## src/rtl/ks10_bus_arbiter.sv

```systemverilog
// KS10 backplane arbiter: fixed-priority (CON > UBA > CPU) single-owner bus sequencer.
// Optional non-existent-memory timeout is compiled in with `define ARB_TIMEOUT_EN.
module ks10_bus_arbiter #(
   parameter int NXMCNT = 31,
   parameter int CNTW   = 5
) (
   input  logic        clk,
   input  logic        rst,
   input  logic        cpuREQ,
   input  logic [0:35] cpuADDR,
   input  logic [0:35] cpuDATAI,
   output logic        cpuACK,
   input  logic        conREQ,
   input  logic [0:35] conADDR,
   input  logic [0:35] conDATAI,
   output logic        conACK,
   input  logic        ubaREQ,
   input  logic [0:35] ubaADDR,
   input  logic [0:35] ubaDATAI,
   output logic        ubaACK,
   output logic [0:35] rdDATA,
   output logic        memREQ,
   input  logic        memACK,
   input  logic [0:35] memDATAI,
   output logic [0:35] arbADDRO,
   output logic [0:35] arbDATAO,
   output logic [2:0]  arbGNT,
   output logic        nxmERR
);

   typedef enum logic [1:0] {
      ST_IDLE  = 2'd0,
      ST_GRANT = 2'd1,
      ST_WAIT  = 2'd2,
      ST_DONE  = 2'd3
   } state_t;

   // Requester index doubles as the arbGNT bit: 0 = CPU, 1 = UBA, 2 = CON.
   localparam int NREQ = 3;

   if ((1 << CNTW) <= NXMCNT) begin : g_cntw_too_small
      $error("CNTW too narrow to count to NXMCNT");
   end

   state_t            r_state;
   state_t            w_state_next;
   logic [NREQ-1:0]   w_req;
   logic [NREQ-1:0]   w_win;
   logic [NREQ:1]     w_blk;
   logic              w_any;
   logic [NREQ-1:0]   r_gnt;
   logic [NREQ-1:0]   w_gnt_next;
   logic [NREQ-1:0]   r_ack;
   logic [NREQ-1:0]   w_ack_next;
   logic              r_memreq;
   logic              w_memreq_next;
   logic [0:35]       r_addr;
   logic [0:35]       w_addr_next;
   logic [0:35]       r_data;
   logic [0:35]       w_data_next;
   logic [0:35]       r_rd;
   logic [0:35]       w_rd_next;
   logic [0:35]       w_addr_arr [NREQ];
   logic [0:35]       w_data_arr [NREQ];
   logic [0:35]       w_addr_acc [NREQ+1];
   logic [0:35]       w_data_acc [NREQ+1];

`ifdef ARB_TIMEOUT_EN
   logic [CNTW-1:0]   r_cnt;
   logic [CNTW-1:0]   w_cnt_next;
   logic [CNTW-1:0]   w_cnt_inc;
   logic              r_nxm_pend;
   logic              w_nxm_pend_next;
   logic              r_nxm;
   logic              w_nxm_next;
`endif

   assign w_req         = {conREQ, ubaREQ, cpuREQ};
   assign w_addr_arr[0] = cpuADDR;
   assign w_addr_arr[1] = ubaADDR;
   assign w_addr_arr[2] = conADDR;
   assign w_data_arr[0] = cpuDATAI;
   assign w_data_arr[1] = ubaDATAI;
   assign w_data_arr[2] = conDATAI;

   // w_blk[i] is set when requester i or anyone above it is asking.
   assign w_blk[NREQ] = 1'b0;
   genvar gi;
   generate
      for (gi = 1; gi < NREQ; gi++) begin : g_blk
         assign w_blk[gi] = w_blk[gi+1] | w_req[gi];
      end
      for (gi = 0; gi < NREQ; gi++) begin : g_win
         assign w_win[gi] = w_req[gi] & ~w_blk[gi+1];
      end
   endgenerate

   assign w_any = |w_req;

   // One-hot AND-OR mux of the winner's address/data.
   assign w_addr_acc[0] = '0;
   assign w_data_acc[0] = '0;
   generate
      for (gi = 0; gi < NREQ; gi++) begin : g_mux
         assign w_addr_acc[gi+1] = w_addr_acc[gi] | ({36{w_win[gi]}} & w_addr_arr[gi]);
         assign w_data_acc[gi+1] = w_data_acc[gi] | ({36{w_win[gi]}} & w_data_arr[gi]);
      end
   endgenerate

`ifdef ARB_TIMEOUT_EN
   assign w_cnt_inc = r_cnt + 1'b1;
`endif

   always_comb begin
      w_state_next  = r_state;
      w_gnt_next    = r_gnt;
      w_ack_next    = '0;
      w_memreq_next = r_memreq;
      w_addr_next   = r_addr;
      w_data_next   = r_data;
      w_rd_next     = r_rd;
`ifdef ARB_TIMEOUT_EN
      w_cnt_next      = r_cnt;
      w_nxm_pend_next = r_nxm_pend;
      w_nxm_next      = 1'b0;
`endif
      unique case (r_state)
         ST_IDLE: begin
            if (w_any) begin
               w_gnt_next   = w_win;
               w_addr_next  = w_addr_acc[NREQ];
               w_data_next  = w_data_acc[NREQ];
               w_state_next = ST_GRANT;
            end
         end
         ST_GRANT: begin
            w_memreq_next = 1'b1;
            w_state_next  = ST_WAIT;
`ifdef ARB_TIMEOUT_EN
            w_cnt_next      = '0;
            w_nxm_pend_next = 1'b0;
`endif
         end
         ST_WAIT: begin
            if (memACK) begin
               w_rd_next     = memDATAI;
               w_memreq_next = 1'b0;
               w_state_next  = ST_DONE;
            end
`ifdef ARB_TIMEOUT_EN
            else if (w_cnt_inc == CNTW'(NXMCNT)) begin
               // Nobody answered: finish with zero data and flag it.
               w_rd_next       = '0;
               w_memreq_next   = 1'b0;
               w_nxm_pend_next = 1'b1;
               w_state_next    = ST_DONE;
            end else begin
               w_cnt_next = w_cnt_inc;
            end
`endif
         end
         ST_DONE: begin
            w_ack_next   = r_gnt;
            w_gnt_next   = '0;
            w_state_next = ST_IDLE;
`ifdef ARB_TIMEOUT_EN
            w_nxm_next      = r_nxm_pend;
            w_nxm_pend_next = 1'b0;
`endif
         end
         default: begin
            w_state_next = ST_IDLE;
         end
      endcase
   end

   always_ff @(posedge clk) begin
      if (!rst) begin
         r_state  <= ST_IDLE;
         r_gnt    <= '0;
         r_ack    <= '0;
         r_memreq <= 1'b0;
         r_addr   <= '0;
         r_data   <= '0;
         r_rd     <= '0;
`ifdef ARB_TIMEOUT_EN
         r_cnt      <= '0;
         r_nxm_pend <= 1'b0;
         r_nxm      <= 1'b0;
`endif
      end else begin
         r_state  <= w_state_next;
         r_gnt    <= w_gnt_next;
         r_ack    <= w_ack_next;
         r_memreq <= w_memreq_next;
         r_addr   <= w_addr_next;
         r_data   <= w_data_next;
         r_rd     <= w_rd_next;
`ifdef ARB_TIMEOUT_EN
         r_cnt      <= w_cnt_next;
         r_nxm_pend <= w_nxm_pend_next;
         r_nxm      <= w_nxm_next;
`endif
      end
   end

   assign cpuACK   = r_ack[0];
   assign ubaACK   = r_ack[1];
   assign conACK   = r_ack[2];
   assign arbGNT   = r_gnt;
   assign memREQ   = r_memreq;
   assign arbADDRO = r_addr;
   assign arbDATAO = r_data;
   assign rdDATA   = r_rd;
`ifdef ARB_TIMEOUT_EN
   assign nxmERR   = r_nxm;
`else
   assign nxmERR   = 1'b0;
`endif

endmodule

```

## config.mk

```make
export PLATFORM = ihp-sg13g2
export DESIGN_NAME = ks10_bus_arbiter
export DESIGN_NICKNAME = d
export VERILOG_FILES = /design/src/rtl/ks10_bus_arbiter.sv
export SDC_FILE = /design/constraint.sdc
export NUM_CORES = 1
export LEC_CHECK = 0
export ABC_AREA = 1
export BUFFER_PORTS_ARGS = -buffer_cell sg13g2_buf_2
export CORE_ASPECT_RATIO = 0.75
export CORE_MARGIN = 24
export CORE_UTILIZATION = 52
export CTS_CLUSTER_SIZE = 6
export DETAILED_ROUTE_END_ITERATION = 8
export GPL_ROUTABILITY_DRIVEN = 0
export PLACE_DENSITY = 0.88
export SLEW_MARGIN = 20
export SYNTH_ARGS = -nofsm -noshare
export SYNTH_HDL_FRONTEND = slang
export SYNTH_SLANG_ARGS = --single-unit
```

## constraint.sdc

```tcl
create_clock -name clk -period 2.2 [get_ports clk]
set_input_delay 0.22 -clock clk [delete_from_list [all_inputs] [get_ports clk]]
set_output_delay 0.22 -clock clk [all_outputs]
set_load 0.05 [all_outputs]
```

==> metrics, run 1 <==
sequential share of the synthesized area 47.15%; Crit Path Max Fanout 8; crit path time final 1.536 ns; mapped cell area 0.01216 mm²; clock root cell buf_8; Post-Place Cells 1336; Synth top area share 47.15%; tap cells 0; nets 1645; post-CTS setup buffers 0; final period utilization 69.82%; Syn-to-layout area delta 45.64%; Worst Tran Pin Value 0.2957 ns; Max-slew headroom 88.21%; vias in the first global route 7556; max-fanout violation count 1; Slew Limit Fails 0; post-layout util 78.20%; Lkg Pwr 448.8 nW; Metal3 routed WL 18.38 mm; CP required 2.43 ns; post-route cell area 0.01770 mm²; later-pin clock latency in the skew report 0.36 ns; MaxCap Viol Count 0; Hold Crit Depth 3; WHS 0.06794 ns; WL final 41.00 mm; Via Count 7514; Worst-path clk slew 0.03 ns; violated checks max-fanout violations; skew final 0.005325 ns; Initial DRC Count 504; commonest non-fill, non-tap cell in the layout buf_2; Reg-to-Reg Start r_state[0]; setup ws final 0.6639 ns; post-DP HPWL 31.49 mm; Via density 5.383; Crit path arrival time 1.77 ns; Initial Util 53.69%; Std-Cell Rows 34; Design Power 7.612 mW; dpl ws 0.5212 ns; Sink Count 117; Sw Ratio 24.06%; Pre-antenna DRT Iters 5; Critical Path Start r_state[0]; switching pwr 1.831 mW; Finished Layout Cells 1396; Reg area 0.005732 mm²; grt ovf 0; Fillers 978; Reg power frac 42.7%; Setup crit start kind flip-flop; clock power share 40.0%; CP endpoint kind flip-flop; leading area contributor after synthesis dfrbpq_1; commonest cells after routing, fill and taps aside buf_2, nand2_1, dfrbpq_1, tiehi, o21ai_1; Die Area 0.04051 mm²; fraction of layout instances using a drive strength above 1 34.31%; Crit Path Class reg2reg; R2R cell count 7; initial antenna violation count 0; VDD IR max 8.517 mV; # setup viols final 0; fmax 651.0 MHz; Hold Crit Start rst; die width 224.6 µm; CTS tree built; routed wire length per instance 29.37 µm; IO Pins 374; first-pass GRT wire length 59.05 mm; status complete, but fails checks; core area 0.02264 mm²; HP Class in2reg; input/output buffers 372; power per standard cell area 429.9 mW/mm²; Clock Path Buffers 3; RSZ-0062 raised after global routing false; H-tree depth 5; ANT cells 0; area of the multi-input gates 0.005300 mm²; Cells after Synth 825; hold violation count in the final report 0; wl on Metal2 20.96 mm; Die Height 180.4 µm; post_cts resized 0; Metal4 wire len 1.578 mm; Avg Inst Size Synth 14.74 µm²; largest net degree at the start of global routing 17; DRC 0; Yosys cell types 22; Internal Power 5.780 mW; hold_buf cts 0; Area contributors post-synth dfrbpq_1, nand2_1, o21ai_1, nor3_2, nor2b_1; Ys Warns 1; number of synthesized register bits 117; Combinational Power Share 17.3%; CTS buffer count 49; GRT Total Usage 12.95%; setup_tns 0 ns; Placed Area 0.01614 mm²; Detail Route Antenna Nets 0
==> critical path, cell delays in order, from the launching register on <==
cell and delay (ns):
dfrbpq_1 0.21, nor2_2 0.13, nand2_2 0.20, buf_1 0.18
buf_1 0.18, buf_1 0.19, nor3_1 0.22, nor2_1 0.10
==> power groups by stage <==
stage | Clock, mW | Sequential, mW | Combinational (mW)
global placement | 0 | 3.26 | 1.25
floorplan | 0 | 3.60 | 0.562
global route | 3.17 | 3.26 | 1.40
detailed placement | 0 | 3.26 | 1.28
finish | 3.04 | 3.25 | 1.32
CTS | 3.04 | 3.25 | 1.30
==> synthesized netlist by cell type <==
| cell type | instances |
|---|---|
| buf_8 | 8 |
| nand2_2 | 2 |
| nand2_1 | 222 |
| tiehi | 1 |
| dfrbpq_1 | 117 |
| buf_16 | 6 |
| buf_1 | 21 |
| nor2b_1 | 74 |
| nor2_1 | 72 |
| nor3_1 | 27 |
| nor3_2 | 47 |
| buf_2 | 24 |
| inv_1 | 40 |
| nor2_2 | 2 |
| o21ai_1 | 109 |
| nand3b_1 | 1 |
| buf_4 | 3 |
| inv_8 | 1 |
| nand3_1 | 4 |
| tielo | 1 |
| a21oi_1 | 40 |
| and3_1 | 3 |
==> logic make-up (layout without fill, tap and decap cells) <==
family	count (synthesis)	in the layout	synth area share (%)
AO/OA/AOI/OAI	149	149	11.12
buffers and inverters	103	558	9.134
flip-flops	117	117	47.15
other	2	118	0.1194
AND/OR/NAND/NOR	454	454	32.48
==> final timing paths <==
kind / end / slack (ns)
worst max register to register: arbADDRO[22] / 0.66
worst min register to register: rdDATA[28] / 0.29
worst min-delay path: rdDATA[25] / 0.07
worst max-delay path: arbADDRO[22] / 0.66
==> area by class of cell <==
| type | instances | area share (%) |
|---|---|---|
| repair buffers | 457 | 22.69 |
| multi-input cells | 603 | 29.93 |
| tie cells | 118 | 4.837 |
| flip-flops and latches | 117 | 32.37 |
| clock buffers | 49 | 8.496 |
| inverters | 41 | 1.332 |
| clock inverters | 11 | 0.3382 |
==> routing by layer <==
| layer | GRT usage (%) | share of wire [%] | up-vias |
|---|---|---|---|
| Metal2 | 31.55 | 51 | 3454 |
| Metal5 | 0 | 0.20 | - |
| Metal1 | - | - | 3767 |
| Metal3 | 20.97 | 45 | 279 |
| Metal4 | 0.4274 | 3.8 | 14 |
==> sequential cells by signal, summed over array words and instances (netlist names) <==
register  count
arbADDRO     36
arbDATAO     36
rdDATA       36
arbGNT        3
r_ack         3
r_state       2
memREQ        1
No activity file was read; power rests on OpenSTA's default activity.
==> inputs of run 2 (changes only) <==
--- a/config.mk
+++ b/config.mk
@@ -5,15 +5,15 @@
 export SDC_FILE = /design/constraint.sdc
 export NUM_CORES = 1
 export LEC_CHECK = 0
-export ABC_AREA = 1
+export ABC_AREA = 0
 export BUFFER_PORTS_ARGS = -buffer_cell sg13g2_buf_2
 export CORE_ASPECT_RATIO = 0.75
 export CORE_MARGIN = 24
-export CORE_UTILIZATION = 52
+export CORE_UTILIZATION = 49
 export CTS_CLUSTER_SIZE = 6
 export DETAILED_ROUTE_END_ITERATION = 8
 export GPL_ROUTABILITY_DRIVEN = 0
-export PLACE_DENSITY = 0.88
+export PLACE_DENSITY = 0.83
 export SLEW_MARGIN = 20
 export SYNTH_ARGS = -nofsm -noshare
 export SYNTH_HDL_FRONTEND = slang
==> constraint.sdc (replaced) <==
create_clock -name clk -period 1.6 [get_ports clk]
set_input_delay 0.16 -clock clk [delete_from_list [all_inputs] [get_ports clk]]
set_output_delay 0.16 -clock clk [all_outputs]
set_load 0.05 [all_outputs]
==> run 2 against run 1 <==
Effect of this change: the run still ends with max-fanout violations unresolved; count of clock-buffer cells in the layout did not move; register-to-register slack got worse by 0.46 ns; total power rose by 43%; synthesized area rose by 6.3%; utilization fell by 6.6 points; first-iteration DRC count fell by 29%; wire length fell by 4.1%; global-route usage fell by 1.5 points; cell count fell by 10%; largest cell class is now multi-input combinational cells; highest routed layer unchanged.
==> metrics, run 2 <==
VDD IR max 8.169 mV; post-layout util 71.60%; Reg area 0.005732 mm²; number of synthesized register bits 117; die width 235.6 µm; Die Area 0.04444 mm²; first-pass GRT wire length 56.82 mm; Yosys cell types 30; Slew Limit Fails 0; ANT cells 0; area of the multi-input gates 0.005753 mm²; Worst Tran Pin Value 0.2442 ns; CP endpoint kind flip-flop; Ys Warns 1; most common library cells after synthesis dfrbpq_1, nand2b_1, nand3b_1; crit path cell chain or2_1 > nor2_2 > buf_8 > buf_2 > buf_1 > nand3b_1 > a21oi_2; WL final 39.31 mm; Crit Path Max Fanout 8; status complete, but fails checks; delay of the slowest critical-path stage 0.25 ns; crit-path leading delay family simple AND/OR/NAND/NOR gates; setup_tns 0 ns; Worst-path clk slew 0.02 ns; MaxCap Viol Count 0; slowest CP cell dfrbpq_1; Cells after Synth 663; Std-Cell Rows 36; Buffers & Inverters on Critical Path 3; H-tree depth 5; Crit path arrival time 1.63 ns; clock root cell buf_8; leading area contributor after synthesis dfrbpq_1; fraction of layout instances using a drive strength above 1 46.33%; post-route cell area 0.01824 mm²; Syn-to-layout area delta 41.08%; Metal4 wire len 771 µm; Pre-antenna DRT Iters 7; hold violation count in the final report 0; Synth top area share 44.34%; sequential share of the synthesized area 44.34%; power per standard cell area 597.4 mW/mm²; Detail Route Antenna Nets 0; post-DP HPWL 31.66 mm; Setup crit start kind flip-flop; CTS buffer count 49; GRT Total Usage 11.41%; fmax 716.4 MHz; Placed Area 0.01664 mm²; HP Class in2reg; Via Count 6800; skew final 0.009051 ns; commonest non-fill, non-tap cell in the layout buf_2; mapped cell area 0.01293 mm²; core area 0.02547 mm²; post_cts resized 0; vias in the first global route 7471; Clock Path Buffers 3; Max-slew headroom 90.26%; Initial Util 50.75%; tap cells 0; nets 1503; Initial DRC Count 356; Die Height 188.7 µm; Crit Path Class reg2reg; max-fanout violation count 1; violated checks max-fanout violations; # setup viols final 0; input/output buffers 372; hold_buf cts 2; RSZ-0062 raised after global routing false; Sink Count 117; Avg Inst Size Synth 19.50 µm²; Post-synth top flop dfrbpq_1; wl on Metal2 19.81 mm; post-CTS setup buffers 0; commonest cells after routing, fill and taps aside buf_2, dfrbpq_1, tiehi, buf_1; CTS tree built; Metal3 routed WL 18.65 mm; routed wire length per instance 31.35 µm; IO Pins 374; Area contributors post-synth dfrbpq_1, a221oi_1, a21oi_2, nand3b_1, nand2_2; Design Power 10.90 mW; largest net degree at the start of global routing 17; Via density 5.423; Top Metal Used Metal5; most frequent cell after synthesis dfrbpq_1; DRC 0; Fillers 1154; crit path time final 1.396 ns; initial antenna violation count 0; later-pin clock latency in the skew report 0.36 ns; Lkg Pwr 604.3 nW; final period utilization 87.25%; grt ovf 0; CP required 1.84 ns
[run 2: changes by cell type after synthesis, sizes merged, moves of 9 or more]
cell,before,now
buf,62,71
a221oi,0,71
and2,0,41
nor2b,74,4
nand2,224,72
mux2,0,36
o21ai,109,8
nor2,74,8
nor3,74,2
inv,41,3
nand3b,1,72
a21oi,40,76
nand2b,0,73
[run 2: worst reg2reg max path, stage by stage, from the launching register on]
cell,delay [ns]
dfrbpq_1,0.25
or2_1,0.17
nor2_2,0.19
buf_8,0.15
buf_2,0.10
buf_1,0.18
nand3b_1,0.16
a21oi_2,0.08
[run 2: metrics by stage]
stage               setup slack, ns  hold WS (ns)  std cells
floorplan                    0.6719        0.2727        779
global placement             0.3190        0.2854       1191
detailed placement           0.2270        0.2883       1192
CTS                          0.2052      0.005966       1254
global route                0.09166       0.04063       1254
finish                       0.2040       0.02780       1254
[run 2: final timing paths]
path                      from            to  slack, ns  depth (start not counted)
hold / removal          memACK    r_state[0]       0.03                          3
setup / recovery    r_state[0]   arbDATAO[9]       0.20                          7
setup reg to reg    r_state[0]   arbDATAO[9]       0.20                          7
hold reg to reg   arbADDRO[17]  arbADDRO[17]       0.29                          2
[run 2: cells by family (layout without fill, tap and decap cells)]
| group | count (synthesis) | in the layout | share of synthesized area [%] |
|---|---|---|---|
| mux | 36 | 36 | 5.053 |
| xor+xnor | 1 | 1 | 0.1123 |
| flops | 117 | 117 | 44.34 |
| buf+inv | 74 | 549 | 11.05 |
| simple gates | 275 | 275 | 22.32 |
| compound gates | 158 | 158 | 17.02 |
| other cells | 2 | 118 | 0.1123 |
[run 2: where the power goes]
part           internal (mW)  switching, mW
combinational          0.832           1.39
sequential              4.39          0.138
clock                   2.98           1.17
[run 2: cell type report]
type                    instances  area share, %
repair buffers                486          23.67
tie cells                     118          4.696
clock buffers                  49          8.247
inverters                       3        0.08953
flip-flops and latches        117          31.43
clock inverters                11         0.3283
multi-input cells             470          31.55
[run 2: routing by layer]
metal | up-vias | track usage (%)
Metal5 | - | 0
Metal4 | 6 | 0.2336
Metal3 | 141 | 19.70
Metal2 | 3126 | 26.30
Metal1 | 3527 | -
==> inputs of run 3 (changes only) <==
--- a/config.mk
+++ b/config.mk
@@ -6,7 +6,7 @@
 export NUM_CORES = 1
 export LEC_CHECK = 0
 export ABC_AREA = 0
-export BUFFER_PORTS_ARGS = -buffer_cell sg13g2_buf_2
+export BUFFER_PORTS_ARGS = -buffer_cell sg13g2_buf_1
 export CORE_ASPECT_RATIO = 0.75
 export CORE_MARGIN = 24
 export CORE_UTILIZATION = 49
==> run 3 against run 2 <==
Effect of this change: the flow still finishes with violations (max-fanout violations); count of clock-buffer cells in the layout did not move; combinational power fell by 5%; global-route usage fell by 0.074 points; via count rose by 0.15%; worst hold slack improved by 0.028 ns; sequential cell count did not move; final area fell by 3.7%; clock power barely moved; utilization fell by 2.6 points; fmax rose by 5.3%; setup slack improved by 0.070 ns; critical endpoint is now rdDATA[20]; largest power group unchanged.
==> metrics, run 3 (synthesis gave the netlist of run 2 again) <==
GRT Total Usage 11.34%; Finished Layout Cells 1252; Worst Tran Pin Value 0.2940 ns; VDD IR max 8.814 mV; input/output buffers 372; power per standard cell area 615.0 mW/mm²; Initial DRC Count 414; Post-Place Cells 1191; grt ovf 0; die width 235.6 µm; WL final 38.89 mm; hold violation count in the final report 0; Sw Ratio 25.25%; initial antenna violation count 0; crit path time final 1.326 ns; ANT cells 0; Via Count 6810; first-pass GRT wire length 56.61 mm; Lkg Pwr 618.4 nW; Crit Path Class reg2reg; Fillers 1202; Reg power frac 41.9%; setup_tns 0 ns; R2R cell count 6; # setup viols final 0; Crit Path Max Fanout 8; fmax 754.1 MHz; violated checks max-fanout violations; status complete, but fails checks; Via density 5.439; Std-Cell Rows 36; commonest cells after routing, fill and taps aside buf_1, dfrbpq_1, tiehi, nand3b_1, nand2b_1; Sink Count 117; Reg2Reg Setup Slack 0.27 ns; HP Class in2reg; Hold Path End r_state[0]; Die Height 188.7 µm; Clock Path Buffers 3; post-DP HPWL 31.50 mm; fraction of layout instances using a drive strength above 1 16.93%; skew final 0.01322 ns; vias in the first global route 7421; DRC 0; Pre-antenna DRT Iters 5; CP endpoint kind flip-flop; core area 0.02547 mm²; RSZ-0062 raised after global routing false; Slew Limit Fails 0; Hold Crit Start memACK; Combinational Power Share 19.4%; tap cells 0; CP required 1.83 ns; routed wire length per instance 31.06 µm; Crit path arrival time 1.55 ns; MaxCap Viol Count 0; Worst R2R End rdDATA[20]; commonest non-fill, non-tap cell in the layout buf_1; clock root cell buf_8; Detail Route Antenna Nets 0; Die Area 0.04444 mm²; Hold Crit Depth 3; Setup crit start kind flip-flop; Syn-to-layout area delta 35.87%; CTS tree built; largest net degree at the start of global routing 17; Max-slew headroom 88.27%; clock power share 38.7%; Initial Util 50.75%; later-pin clock latency in the skew report 0.36 ns; switching pwr 2.728 mW; post_cts resized 0; CTS buffer count 49; post-layout util 68.95%; Worst-path clk slew 0.02 ns; IO Pins 374; Reg-to-Reg Start r_state[1]; max-fanout violation count 1; H-tree depth 5; nets 1501; Internal Power 8.075 mW; final period utilization 82.88%
run 3: cell types whose count changed in the layout (fill, tap and decap cells not counted):
cell           change
buf_1            +368
buf_2            -371
buf_4              +1
buf_8              +1
dlygate4sd3_1      -1
run 3: cell type report:
class | count | area (µm²) | area share [%]
clock inverters | 11 | 59.88 | 0.3409
clock buffers | 49 | 1504 | 8.563
repair buffers | 484 | 3643 | 20.74
inverters | 3 | 16.33 | 0.09297
multi-input cells | 470 | 5753 | 32.75
flip-flops and latches | 117 | 5732 | 32.63
tie cells | 118 | 856.4 | 4.876
run 3: layer usage:
layer | routed length [µm] | vias to the layer above | track usage [%]
Metal5 | 7 | - | 0
Metal4 | 767 | 3 | 0
Metal3 | 18160 | 149 | 18.76
Metal2 | 19950 | 3144 | 27.38
Metal1 | - | 3514 | -
run 3: power by group through the flow:
| stage | Combinational (mW) | Clock (mW) | Sequential, mW |
|---|---|---|---|
| 6_report | 2.10 | 4.18 | 4.52 |
| 5_1_grt | 2.25 | 4.37 | 4.55 |
| 4_1_cts | 2.10 | 4.21 | 4.53 |
| 3_5_place_dp | 2.07 | 0 | 4.55 |
| 3_3_place_gp | 2.04 | 0 | 4.54 |
| 2_1_floorplan | 1.37 | 0 | 5.03 |
run 3: worst max-delay path by stage:
stage	start	to	slack (ns)	cells after the start
6_report	r_state[1]	rdDATA[20]	0.27	6
4_1_cts	r_state[0]	arbADDRO[4]	0.28	8
3_3_place_gp	cpuREQ	arbDATAO[28]	0.31	7
3_5_place_dp	conREQ	arbADDRO[4]	0.23	8
2_1_floorplan	r_state[1]	arbDATAO[10]	0.67	7
5_1_grt	r_state[0]	arbDATAO[32]	0.15	8
run 3: worst max-delay path, stage by stage (launching register included):
cell	delay (ns)
dfrbpq_1	0.18
buf_1	0.17
nand3b_1	0.14
buf_1	0.18
buf_1	0.23
mux2_1	0.19
and2_1	0.10
run 3: what timing repair did:
action	4_1_cts	5_1_grt
setup buffers	0	0
hold endpoints to repair	1	0
setup endpoints to repair	0	0
hold buffers	1	0
run 3: through the flow:
| step | cell area (µm²) | hold slack [ns] | power, mW | setup slack (ns) |
|---|---|---|---|---|
| finish | 17570 | 0.05587 | 10.80 | 0.2739 |
| global route | 17570 | 0.02573 | 11.17 | 0.1480 |
| CTS | 17570 | 0.02256 | 10.84 | 0.2843 |
| detailed placement | 15980 | 0.2883 | 6.625 | 0.2335 |
| global placement | 15970 | 0.2853 | 6.577 | 0.3108 |
| floorplan | 13770 | 0.2727 | 6.396 | 0.6719 |
